==> src/rtl/sqrt_arbiter_if.sv <==
// rtl/sqrt_arbiter_if.sv - requester and square-root unit signals of sqrt_arbiter
interface sqrt_arbiter_if;
  logic [3:0]  req_valid_i;
  logic [63:0] req_value_i;
  logic [3:0]  req_ack_o;
  logic [3:0]  resp_valid_o;
  logic [7:0]  resp_root_o;
  logic        err_o;
  logic        busy_o;
  logic        sq_start_o;
  logic [15:0] sq_value_o;
  logic        sq_ready_i;
  logic [7:0]  sq_root_i;

  modport slave (
    input  req_valid_i, req_value_i, sq_ready_i, sq_root_i,
    output req_ack_o, resp_valid_o, resp_root_o, err_o, busy_o, sq_start_o, sq_value_o
  );

  modport master (
    output req_valid_i, req_value_i, sq_ready_i, sq_root_i,
    input  req_ack_o, resp_valid_o, resp_root_o, err_o, busy_o, sq_start_o, sq_value_o
  );
endinterface

==> src/rtl/sqrt_arbiter.sv <==
// rtl/sqrt_arbiter.sv - round-robin arbiter sharing one square-root unit among 4 requesters
// Optional WAIT watchdog enabled by defining SQRT_ARB_TIMEOUT_EN.
module sqrt_arbiter #(
  parameter int NREQ           = 4,
  parameter int TIMEOUT_CYCLES = 64
) (
  input logic           clk,
  input logic           rst_n,
  sqrt_arbiter_if.slave bus
);
  localparam int IW = $clog2(NREQ);

  localparam logic [1:0] S_IDLE  = 2'd0;
  localparam logic [1:0] S_ISSUE = 2'd1;
  localparam logic [1:0] S_WAIT  = 2'd2;
  localparam logic [1:0] S_RESP  = 2'd3;

  logic [1:0]    r_state;
  logic [IW-1:0] r_rr_ptr;
  logic [IW-1:0] r_idx;
  logic [15:0]   r_value;
  logic [7:0]    r_root;

  logic          w_any;
  logic [IW-1:0] w_pick;
  logic [IW-1:0] w_cand;
  logic          w_timeout;

  // Scan farthest offset first so the nearest requester at or above rr_ptr wins; wrap is modulo NREQ.
  always_comb begin
    w_any  = 1'b0;
    w_pick = r_rr_ptr;
    w_cand = r_rr_ptr;
    for (int i = NREQ - 1; i >= 0; i--) begin
      w_cand = r_rr_ptr + IW'(i);
      if (bus.req_valid_i[w_cand]) begin
        w_any  = 1'b1;
        w_pick = w_cand;
      end
    end
  end

`ifdef SQRT_ARB_TIMEOUT_EN
  localparam int CW = $clog2(TIMEOUT_CYCLES + 1);

  logic [CW-1:0] r_wait_cnt;
  logic          r_err;

  assign w_timeout = (r_wait_cnt == CW'(TIMEOUT_CYCLES - 1));

  always_ff @(posedge clk or negedge rst_n) begin
    if (!rst_n) begin
      r_wait_cnt <= '0;
      r_err      <= 1'b0;
    end else begin
      if (r_state == S_ISSUE) begin
        r_wait_cnt <= '0;
      end else if (r_state == S_WAIT) begin
        r_wait_cnt <= r_wait_cnt + 1'b1;
      end
      if (r_state == S_WAIT) begin
        r_err <= !bus.sq_ready_i && w_timeout;
      end
    end
  end

  assign bus.err_o = (r_state == S_RESP) && r_err;
`else
  logic w_unused_tmo;

  assign w_timeout    = 1'b0;
  assign w_unused_tmo = (TIMEOUT_CYCLES > 0);
  assign bus.err_o    = 1'b0;
`endif

  always_ff @(posedge clk or negedge rst_n) begin
    if (!rst_n) begin
      r_state  <= S_IDLE;
      r_rr_ptr <= '0;
      r_idx    <= '0;
      r_value  <= '0;
      r_root   <= '0;
    end else begin
      case (r_state)
        S_IDLE: begin
          if (w_any) begin
            r_idx   <= w_pick;
            r_value <= bus.req_value_i[{w_pick, 4'b0000} +: 16];
            r_state <= S_ISSUE;
          end
        end
        S_ISSUE: r_state <= S_WAIT;
        S_WAIT: begin
          if (bus.sq_ready_i) begin
            r_root  <= bus.sq_root_i;
            r_state <= S_RESP;
          end else if (w_timeout) begin
            r_root  <= 8'hFF;
            r_state <= S_RESP;
          end
        end
        S_RESP: begin
          r_rr_ptr <= r_idx + 1'b1;
          r_state  <= S_IDLE;
        end
        default: r_state <= S_IDLE;
      endcase
    end
  end

  assign bus.req_ack_o    = (r_state == S_ISSUE) ? (4'b0001 << r_idx) : 4'b0000;
  assign bus.resp_valid_o = (r_state == S_RESP)  ? (4'b0001 << r_idx) : 4'b0000;
  assign bus.resp_root_o  = r_root;
  assign bus.busy_o       = (r_state != S_IDLE);
  assign bus.sq_start_o   = (r_state == S_ISSUE);
  assign bus.sq_value_o   = (r_state == S_IDLE) ? 16'd0 : r_value;
endmodule

==> src/flat_wrapper.sv <==
// flat-port wrapper written by rule: the top's interface ports become plain ports
module sqrt_arbiter_flat 
#(
  parameter int NREQ           = 4,
  parameter int TIMEOUT_CYCLES = 64
)
  (clk, rst_n, bus_req_valid_i, bus_req_value_i, bus_sq_ready_i, bus_sq_root_i, bus_req_ack_o, bus_resp_valid_o, bus_resp_root_o, bus_err_o, bus_busy_o, bus_sq_start_o, bus_sq_value_o);
  sqrt_arbiter_if bus_i ();
  input logic clk;
  input logic rst_n;
  input wire logic [$bits(bus_i.req_valid_i)-1:0] bus_req_valid_i;
  input wire logic [$bits(bus_i.req_value_i)-1:0] bus_req_value_i;
  input wire logic [$bits(bus_i.sq_ready_i)-1:0] bus_sq_ready_i;
  input wire logic [$bits(bus_i.sq_root_i)-1:0] bus_sq_root_i;
  output wire logic [$bits(bus_i.req_ack_o)-1:0] bus_req_ack_o;
  output wire logic [$bits(bus_i.resp_valid_o)-1:0] bus_resp_valid_o;
  output wire logic [$bits(bus_i.resp_root_o)-1:0] bus_resp_root_o;
  output wire logic [$bits(bus_i.err_o)-1:0] bus_err_o;
  output wire logic [$bits(bus_i.busy_o)-1:0] bus_busy_o;
  output wire logic [$bits(bus_i.sq_start_o)-1:0] bus_sq_start_o;
  output wire logic [$bits(bus_i.sq_value_o)-1:0] bus_sq_value_o;
  assign bus_i.req_valid_i = bus_req_valid_i;
  assign bus_i.req_value_i = bus_req_value_i;
  assign bus_i.sq_ready_i = bus_sq_ready_i;
  assign bus_i.sq_root_i = bus_sq_root_i;
  assign bus_req_ack_o = bus_i.req_ack_o;
  assign bus_resp_valid_o = bus_i.resp_valid_o;
  assign bus_resp_root_o = bus_i.resp_root_o;
  assign bus_err_o = bus_i.err_o;
  assign bus_busy_o = bus_i.busy_o;
  assign bus_sq_start_o = bus_i.sq_start_o;
  assign bus_sq_value_o = bus_i.sq_value_o;
  sqrt_arbiter #(.NREQ(NREQ), .TIMEOUT_CYCLES(TIMEOUT_CYCLES)) u_core (.clk(clk), .rst_n(rst_n), .bus(bus_i));
endmodule
==> config.mk <==
export PLATFORM = ihp-sg13g2
export DESIGN_NAME = sqrt_arbiter_flat
export DESIGN_NICKNAME = d
export VERILOG_FILES = /design/src/rtl/sqrt_arbiter_if.sv /design/src/rtl/sqrt_arbiter.sv /design/src/flat_wrapper.sv
export SDC_FILE = /design/constraint.sdc
export NUM_CORES = 1
export LEC_CHECK = 0
export ABC_CLOCK_PERIOD_IN_PS = 1500
export BUFFER_PORTS_ARGS = -buffer_cell sg13g2_buf_2
export CAP_MARGIN = 40
export CORE_ASPECT_RATIO = 0.8
export CORE_MARGIN = 20
export CORE_UTILIZATION = 46
export CTS_CLUSTER_SIZE = 6
export DETAILED_ROUTE_END_ITERATION = 8
export PLACE_DENSITY = 0.84
export SYNTH_ARGS = -nofsm -noshare
export SYNTH_HDL_FRONTEND = slang
export SYNTH_SLANG_ARGS = --single-unit
==> constraint.sdc <==
create_clock -name clk -period 1.5 [get_ports clk]
set_clock_uncertainty 0.2 [all_clocks]
set_input_delay 0.075 -clock clk [delete_from_list [all_inputs] [get_ports clk]]
set_output_delay 0.075 -clock clk [all_outputs]
set_load 0.05 [all_outputs]
==> results.sh, run 1 <==
export IMPL_cts_htree_levels=3
export IMPL_slew_viol_final=0
export IMPL_vias_per_cell=6.73
export IMPL_status="finished, violations left"
export IMPL_worstSetupPathType="flop to flop"
export IMPL_remaining_drc_errors=0
export IMPL_area_growth_pct=76.7
export IMPL_hpwl_um=7220
export IMPL_place_area_sq_um=4360
export IMPL_arrival_ns=1.47
export IMPL_cts_tree="built"
export IMPL_hold_depth=2
export IMPL_start_util_pct=48.8
export IMPL_firstDrtPassIters=4
export IMPL_clkTransAtPathRegs_ns=0.05
export IMPL_syn_cell_area_sq_um=3310
export IMPL_synth_cell_types=26
export IMPL_grt_pass1_wl_um=19800
export IMPL_die_area_sq_um=15600
export IMPL_comb_power_share_pct=54.6
export IMPL_grt_util_all_layers_pct=11.8
export IMPL_cts_buffers=9
export IMPL_final_area_sq_um=5860
export IMPL_power_share_clock_pct=8.8
export IMPL_grt_max_degree=9
export IMPL_finalPower_mw=5.07
export IMPL_hold_path_class="flop to flop"
export IMPL_fanout_violations=0
export IMPL_die_h_um=116
export IMPL_relSlewSlack_pct=87.9
export IMPL_antenna_cells=0
export IMPL_fin_hold_ws_ns=0.0934
export IMPL_synth_nets=270
export IMPL_ios=114
export IMPL_hold_viol_final=0
export IMPL_gr_total_overflow=0
export IMPL_routed_wl_metal3_um=5790
export IMPL_ir_drop_mv=8.55
export IMPL_place_inst=314
export IMPL_swShare_pct=41.1
export IMPL_hold_path_endpoint="u_core.r_value[12]"
export IMPL_routedWlPerCell_um=38.0
export IMPL_timing_rr_start="u_core.r_rr_ptr[1]"
export IMPL_highest_layer="Metal5"
export IMPL_p_per_area_nw_per_um2=866
export IMPL_tightest_slew_ns=0.303
export IMPL_violations="setup timing"
export IMPL_layout_drive_gt1_share_pct=34.2
export IMPL_taps=0
export IMPL_layout_core_utilization_pct=86.2
export IMPL_p_int_mw=2.99
export IMPL_metal4_length_um=2330
export IMPL_setup_slack_ns=-0.0829
export IMPL_yosys_register_bits=30
export IMPL_fmax_mhz=632
export IMPL_worstPathRequired_ns=1.38
export IMPL_synthCells=191
export IMPL_metal2_length_um=7310
export IMPL_worstHoldStart="u_core.r_value[12]"
export IMPL_wl_um=15500
export IMPL_nets=486
export IMPL_root_buffer="buf_4"
export IMPL_power_leakage_nw=137
export IMPL_finalSetupViolCount=13
export IMPL_antenna_found_initial=0
export IMPL_rsz0062_at_grt="true"
export IMPL_cap_violations=0
export IMPL_drtAntennaViolNets=0
export IMPL_cp_start_kind="flop"
export IMPL_crit_fanout=8
export IMPL_synth_ff_type="dfrbpq_1"
export IMPL_syn_area_per_cell_sq_um=17.3
export IMPL_vias=2740
export IMPL_final_cell_count_no_fill=407
export IMPL_place_gp_congestion=0.600
export IMPL_clock_latency_ns=0.22
export IMPL_reg2regPathDepth=7
export IMPL_regToRegEndpoint="u_core.r_value[14]"
export IMPL_yosys_warnings=1
export IMPL_fin_crit_ns=1.58
export IMPL_post_route_period_util_pct=106
export IMPL_power_switching_mw=2.08
export IMPL_endpoint_kind="flop"
export IMPL_reg2reg_slack_ns=-0.08
export IMPL_setup_tns_ns=-0.514
export IMPL_drtIter0Drc=266
export IMPL_io_buffers=112
export IMPL_coreArea_sq_um=6790
export IMPL_synth_yosys_seq_area_share_pct=44.4
export IMPL_clock_sinks=30
export IMPL_rows=19
export IMPL_die_w_um=135
export IMPL_clockBufferDepth=2
export IMPL_pre_cts_ws_ns=0.0579
export IMPL_grt_pass1_vias=2543
export IMPL_pwr_share_seq_pct=36.6
==> flip-flops by register name (all words and copies together) (netlist names) <==
name	cells
u_core.r_value	16
u_core.bus.resp_root_o	8
u_core.r_idx	2
u_core.r_rr_ptr	2
u_core.r_state	2
==> cell usage after synthesis (3+ instances only) <==
master	instances	area share [%]
nor2b_1	17	4.7
a22oi_1	16	5.2
buf_1	4	0.88
o21ai_1	4	1.1
dfrbpq_1	30	44
inv_1	3	0.49
nand2b_1	8	2.2
nor2_1	7	1.5
nand2_1	36	7.9
mux2_1	41	22
==> what timing repair did <==
item                                    CTS  global route
pin swaps                                 0             3
hold endpoints to repair                 27             0
endpoints found under the setup margin    8            23
gates resized for setup                   1            18
setup buffers                             0             7
hold buffers                             75             0
==> how the worst max path moves through the flow <==
| stage | from | end | cells past startpoint |
|---|---|---|---|
| floorplan | u_core.r_rr_ptr[1] | u_core.r_value[10] | 7 |
| global placement | u_core.r_rr_ptr[1] | u_core.r_value[10] | 7 |
| detailed placement | u_core.r_rr_ptr[1] | u_core.r_value[7] | 7 |
| CTS | u_core.r_state[1] | bus_sq_value_o[0] | 6 |
| global route | u_core.r_rr_ptr[1] | u_core.r_value[10] | 7 |
| finish | u_core.r_rr_ptr[1] | u_core.r_value[14] | 7 |
==> power groups by stage <==
stage / combinational [mW] / sequential, mW / clock (mW)
4_1_cts: 2.40 / 1.80 / 0.411
3_5_place_dp: 2.23 / 1.81 / 0
5_1_grt: 2.87 / 1.87 / 0.479
6_report: 2.77 / 1.85 / 0.445
3_3_place_gp: 2.20 / 1.79 / 0
2_1_floorplan: 1.49 / 1.94 / 0
==> worst max-delay path, cell delays in order (launching register included) <==
cell and delay (ns):
dfrbpq_2 0.22, or3_1 0.12, nand4_1 0.16, nand2_2 0.14, buf_4 0.17, mux2_1 0.18
a22oi_1 0.14, nand2_1 0.11
==> per-layer routing <==
layer | vias up | track usage, %
Metal4 | 2 | 1.03
Metal1 | 1113 | -
Metal2 | 1312 | 32.5
Metal3 | 313 | 15.7
Metal5 | - | 0
==> cell type report <==
class                      count  area, sq um
clock buffer                   9          131
clock inverter                 2         10.9
fill                         167          936
inverter                       3         16.3
multi-input combinational    147         1700
sequential                    30         1470
tie                            1         7.26
timing repair buffer         215         2510
==> cell usage in the layout, fill, tap and decap left out, types with 3 or more instances in the layout <==
cell type,Yosys,layout
nor2_1,7,7
nor2b_2,1,3
buf_2,2,116
nand2b_1,8,8
buf_4,2,13
dlygate4sd3_1,0,75
nor2b_1,17,15
a22oi_1,16,16
buf_1,4,18
o21ai_1,4,4
dfrbpq_1,30,28
nand2_1,36,36
mux2_1,41,41
inv_1,3,5
==> cell families (layout without fill, tap and decap cells) <==
group | after synthesis | count (layout) | synth area share, %
multiplexers | 41 | 41 | 22.5
XOR/XNOR | 1 | 1 | 0.438
AO/OA/AOI/OAI | 25 | 25 | 8.09
other | 1 | 1 | 0.219
flip-flops | 30 | 30 | 44.4
buffers and inverters | 13 | 229 | 4.22
AND/OR/NAND/NOR | 80 | 80 | 20.2
Note: power is estimated with default switching activity, not from simulation.
==> run 2: changes to the inputs <==
Settings changed: CORE_UTILIZATION 46 to 30, GPL_TIMING_DRIVEN set to 0, PLACE_DENSITY 0.84 to 0.59.
==> run 2 against run 1 <==
Effect of this change:
- the flow now finishes without violations
- sequential share of layout area down 0.44 points
- combinational power down 4%
- utilization down 30 points
- sequential power down 3%
- sequential cell count unchanged
- first-iteration DRC count down 67%
- clock power down 6.5%
- final area up 1.8%
- register-to-register slack better by 0.18 ns
- die area up 35%
- non-clock buffer count up 4
- worst setup slack better by 0.18 ns
- critical path type unchanged
- critical endpoint is now u_core.r_value[8]
- highest routed layer is now Metal4
==> results.sh, run 2 (synthesized netlist as in run 1, its figures left out) <==
export IMPL_layout_common_cells="117 x buf_2, 74 x dlygate4sd3_1, 41 x mux2_1"
export IMPL_die_area_sq_um=21100
export IMPL_cp_start_kind="flop"
export IMPL_root_buffer="buf_4"
export IMPL_routedWlPerCell_um=28.2
export IMPL_die_h_um=134
export IMPL_wl_um=11600
export IMPL_place_gp_congestion=0.600
export IMPL_remaining_drc_errors=0
export IMPL_ios=114
export IMPL_rows=24
export IMPL_coreArea_sq_um=10600
export IMPL_layout_commonest_cell="buf_2"
export IMPL_fanout_violations=0
export IMPL_comb_power_share_pct=54.5
export IMPL_slew_viol_final=0
export IMPL_io_buffers=112
export IMPL_grt_util_all_layers_pct=7.44
export IMPL_p_int_mw=3.06
export IMPL_tightest_slew_ns=0.234
export IMPL_firstDrtPassIters=4
export IMPL_power_share_clock_pct=8.6
export IMPL_relSlewSlack_pct=90.7
export IMPL_status="finished, final reports clean"
export IMPL_clock_sinks=30
export IMPL_finalPower_mw=4.86
export IMPL_pwr_share_seq_pct=36.9
export IMPL_power_switching_mw=1.79
export IMPL_grt_max_degree=9
export IMPL_post_route_period_util_pct=93.4
export IMPL_layout_core_utilization_pct=56.1
export IMPL_largest_reg_flops=16
export IMPL_hold_path_class="flop to flop"
export IMPL_grt_pass1_vias=2312
export IMPL_cts_buffers=9
export IMPL_grt_pass1_wl_um=16800
export IMPL_vias_per_cell=5.31
export IMPL_clkTransAtPathRegs_ns=0.04
export IMPL_reg2reg_slack_ns=0.1
export IMPL_layout_drive_gt1_share_pct=34.8
export IMPL_swShare_pct=36.9
export IMPL_area_growth_pct=79.9
export IMPL_antenna_cells=0
export IMPL_taps=0
export IMPL_finalSetupViolCount=0
export IMPL_drtIter0Drc=88
export IMPL_drtAntennaViolNets=0
export IMPL_regToRegEndpoint="u_core.r_value[8]"
export IMPL_hpwl_um=7820
export IMPL_antenna_found_initial=0
export IMPL_nets=490
export IMPL_clock_latency_ns=0.21
export IMPL_endpoint_kind="flop"
export IMPL_gr_total_overflow=0
export IMPL_power_leakage_nw=350
export IMPL_hold_path_endpoint="u_core.r_value[10]"
export IMPL_clockBufferDepth=2
export IMPL_setup_tns_ns=0
export IMPL_fin_crit_ns=1.40
export IMPL_worstHoldStart="u_core.r_value[10]"
export IMPL_cts_htree_levels=3
export IMPL_die_w_um=157
export IMPL_arrival_ns=1.30
export IMPL_fmax_mhz=714
export IMPL_cts_tree="built"
export IMPL_ir_drop_mv=9.12
export IMPL_worstPathRequired_ns=1.40
export IMPL_reg2regPathDepth=8
export IMPL_hold_viol_final=0
export IMPL_vias=2181
export IMPL_p_per_area_nw_per_um2=815
export IMPL_timing_rr_start="u_core.r_rr_ptr[1]"
export IMPL_start_util_pct=31.2
export IMPL_fin_hold_ws_ns=0.0783
export IMPL_crit_fanout=8
export IMPL_worstSetupPathType="flop to flop"
export IMPL_hold_depth=2
export IMPL_largest_register="u_core.r_value"
export IMPL_cap_violations=0
-- run 2: how the worst max path moves through the flow --
| stage | start | endpoint | slack [ns] | cells after the start |
|---|---|---|---|---|
| 2_1_floorplan | u_core.r_rr_ptr[1] | u_core.r_value[10] | 0.20 | 7 |
| 3_5_place_dp | u_core.r_rr_ptr[1] | u_core.r_value[8] | -0.21 | 8 |
| 3_3_place_gp | u_core.r_rr_ptr[1] | u_core.r_value[8] | 0.01 | 7 |
| 6_report | u_core.r_rr_ptr[1] | u_core.r_value[8] | 0.1 | 8 |
| 4_1_cts | u_core.r_rr_ptr[1] | u_core.r_value[0] | 0.001 | 8 |
| 5_1_grt | u_core.r_state[1] | bus_sq_value_o[2] | -0.008 | 6 |
-- run 2: per-layer routing --
layer	vias up	GRT usage (%)	wire (um)
Metal1	1122	-	-
Metal3	47	11.4	4970
Metal2	1012	18.8	6260
Metal4	0	0.482	364
Metal5	-	0	0
-- run 2: final cells by class --
cell class,instances,area (sq um)
Tie cell,1,7.26
Inverter,3,16.3
Clock buffer,9,131
Clock inverter,2,10.9
Fill cell,580,4660
Buffer,10,156
Multi-Input combinational cell,147,1700
Timing Repair Buffer,209,2470
Sequential cell,30,1470
-- run 2: power by group through the flow --
stage,logic [mW],clock network [mW],registers (mW)
6_report,2.65,0.416,1.79
5_1_grt,2.84,0.470,1.82
4_1_cts,2.56,0.436,1.79
3_5_place_dp,2.35,0,1.80
3_3_place_gp,2.28,0,1.80
2_1_floorplan,1.49,0,1.94
-- run 2: what timing repair did --
action | CTS | global route
hold buffers | 74 | 0
gates resized for setup | 12 | 12
pin swaps | 1 | 2
gates cloned | 0 | 0
setup buffers | 3 | 5
setup endpoints to repair | 22 | 24
hold endpoints to repair | 25 | 0
-- run 2: critical path: stages, from the launching register on --
cell and delay [ns]:
dfrbpq_2 0.22, or3_1 0.10, nand4_1 0.11, nand2_2 0.13, buf_8 0.11, buf_8 0.09
mux2_1 0.18, a22oi_1 0.09, nand2_1 0.06
-- run 2: metrics by stage --
step	instance area (sq um)	cells	setup WS, ns
after floorplan	3310	191	0.201
after global placement	4330	303	0.0109
after detailed placement	4440	318	-0.211
after CTS	5860	406	0.00116
after global routing	5960	411	-0.00806
final	5960	411	0.0994
==> run 3: changes to the inputs <==
Settings changed: CORE_ASPECT_RATIO 0.8 to 1.25, REMOVE_ABC_BUFFERS set to 1.
==> run 3 against run 2 <==
Effect of this change:
- die area barely moved
- sequential share of layout area rose by 0.36 points
- clock power barely moved
- utilization fell by 0.61 points
- worst setup slack improved by 0.023 ns
- maximum frequency rose by 1.7%
- non-clock buffer count fell by 5
- routed wire length fell by 2.3%
- power fell by 1.4%
- register-to-register slack improved by 0.02 ns
- via count fell by 2.6%
- combinational power fell by 3%
==> results.sh, run 3 (synthesized netlist as in run 1, its figures left out) <==
export IMPL_io_buffers=112
export IMPL_crit_fanout=8
export IMPL_antenna_found_initial=0
export IMPL_regToRegEndpoint="u_core.r_value[12]"
export IMPL_grt_pass1_vias=2187
export IMPL_coreArea_sq_um=10600
export IMPL_start_util_pct=31.2
export IMPL_die_area_sq_um=21100
export IMPL_routedWlPerCell_um=27.9
export IMPL_hold_viol_final=0
export IMPL_finalSetupViolCount=0
export IMPL_arrival_ns=1.28
export IMPL_drtIter0Drc=85
export IMPL_firstDrtPassIters=4
export IMPL_vias_per_cell=5.23
export IMPL_hold_path_class="input port to flop"
export IMPL_power_leakage_nw=351
export IMPL_setup_tns_ns=0
export IMPL_grt_max_degree=9
export IMPL_tightest_slew_ns=0.250
export IMPL_cts_buffers=9
export IMPL_layout_drive_gt1_share_pct=35.0
export IMPL_cts_htree_levels=3
export IMPL_place_gp_congestion=0.591
export IMPL_reg2reg_slack_ns=0.12
export IMPL_ir_drop_mv=8.12
export IMPL_wl_um=11300
export IMPL_slew_viol_final=0
export IMPL_fin_hold_ws_ns=0.0655
export IMPL_clkTransAtPathRegs_ns=0.04
export IMPL_clockBufferDepth=2
export IMPL_rsz0062_at_grt="true"
export IMPL_timing_rr_start="u_core.r_state[0]"
export IMPL_post_route_period_util_pct=91.8
export IMPL_hpwl_um=7570
export IMPL_fin_crit_ns=1.38
export IMPL_vias=2124
export IMPL_cap_violations=0
export IMPL_drtAntennaViolNets=0
export IMPL_clock_sinks=30
export IMPL_endpoint_kind="flop"
export IMPL_remaining_drc_errors=0
export IMPL_taps=0
export IMPL_clock_latency_ns=0.22
export IMPL_multi_input_area_sq_um=1700
export IMPL_largest_reg_flops=16
export IMPL_die_w_um=134
export IMPL_nets=485
export IMPL_place_area_sq_um=4370
export IMPL_area_growth_pct=77.8
export IMPL_fanout_violations=0
export IMPL_status="finished, final reports clean"
export IMPL_final_area_sq_um=5890
export IMPL_hold_path_endpoint="u_core.r_value[6]"
export IMPL_gr_total_overflow=0
export IMPL_layout_common_cells="115 x buf_2, 74 x dlygate4sd3_1, 41 x mux2_1"
export IMPL_root_buffer="buf_4"
export IMPL_worstSetupPathType="flop to flop"
export IMPL_largest_register="u_core.r_value"
export IMPL_cp_start_kind="flop"
export IMPL_rows=30
export IMPL_hold_depth=6
export IMPL_seqCellArea_sq_um=1480
export IMPL_fillCellCount=585
export IMPL_reg2regPathDepth=10
export IMPL_worstPathRequired_ns=1.40
export IMPL_grt_util_all_layers_pct=7.43
export IMPL_ios=114
export IMPL_antenna_cells=0
export IMPL_cts_tree="built"
export IMPL_fmax_mhz=726
export IMPL_worstHoldStart="bus_req_valid_i[2]"
export IMPL_grt_pass1_wl_um=16300
export IMPL_die_h_um=157
export IMPL_p_per_area_nw_per_um2=813
export IMPL_layout_core_utilization_pct=55.5
export IMPL_layout_commonest_cell="buf_2"
export IMPL_relSlewSlack_pct=90.0
-- run 3: changes by cell type in the layout (fill, tap and decap cells not counted), sizes merged --
cell | before | now
buf | 154 | 149
-- run 3: cell type report --
| type | instances | share of cell area (%) |
|---|---|---|
| Clock buffer | 9 | 2.22 |
| Inverter | 3 | 0.277 |
| Timing Repair Buffer | 214 | 43.3 |
| Multi-Input combinational cell | 147 | 28.8 |
| Clock inverter | 2 | 0.185 |
| Tie cell | 1 | 0.123 |
| Sequential cell | 30 | 25.1 |
-- run 3: per-stage QoR --
step	std cells	power (mW)	setup WS, ns
2_1_floorplan	181	3.36	-0.159
4_1_cts	402	4.73	0.0297
3_3_place_gp	293	3.98	-0.985
3_5_place_dp	315	4.08	-0.516
5_1_grt	406	5.05	-0.00152
6_report	406	4.79	0.122
-- run 3: critical path, cell delays in order, from the launching register on --
cell      delay [ns]
dfrbpq_2        0.21
nor2_2          0.09
buf_8           0.10
o21ai_1         0.05
buf_2           0.10
buf_4           0.11
nor2_2          0.08
buf_8           0.10
buf_4           0.11
a22oi_1         0.06
nand2_1         0.05
-- run 3: worst max path at each step --
stage,start,endpoint,slack (ns),cells past startpoint
after floorplan,u_core.r_state[1],u_core.r_value[0],-0.16,5
after global placement,u_core.r_state[1],u_core.r_value[4],-0.99,5
after detailed placement,u_core.r_state[1],u_core.r_value[10],-0.52,10
after CTS,u_core.r_state[1],u_core.r_value[13],0.03,9
after global routing,u_core.r_state[0],u_core.r_value[12],-0.002,10
final,u_core.r_state[0],u_core.r_value[12],0.12,10
-- run 3: repair_timing --
action	CTS	global route
gates resized for setup	21	11
endpoints found under the hold margin	25	0
endpoints found under the setup margin	17	16
setup buffers	2	4
hold buffers	74	0
pin swaps	2	2
-- run 3: power breakdown --
part	switching, mW	internal (mW)
clock	0.190	0.223
sequential	0.147	1.65
combinational	1.43	1.15
-- run 3: layer usage --
layer,GRT usage (%),up-vias,wire (um)
Metal5,0,-,0
Metal2,20.6,967,6380
Metal3,10.3,40,4680
Metal4,0.299,0,266
Metal1,-,1117,-
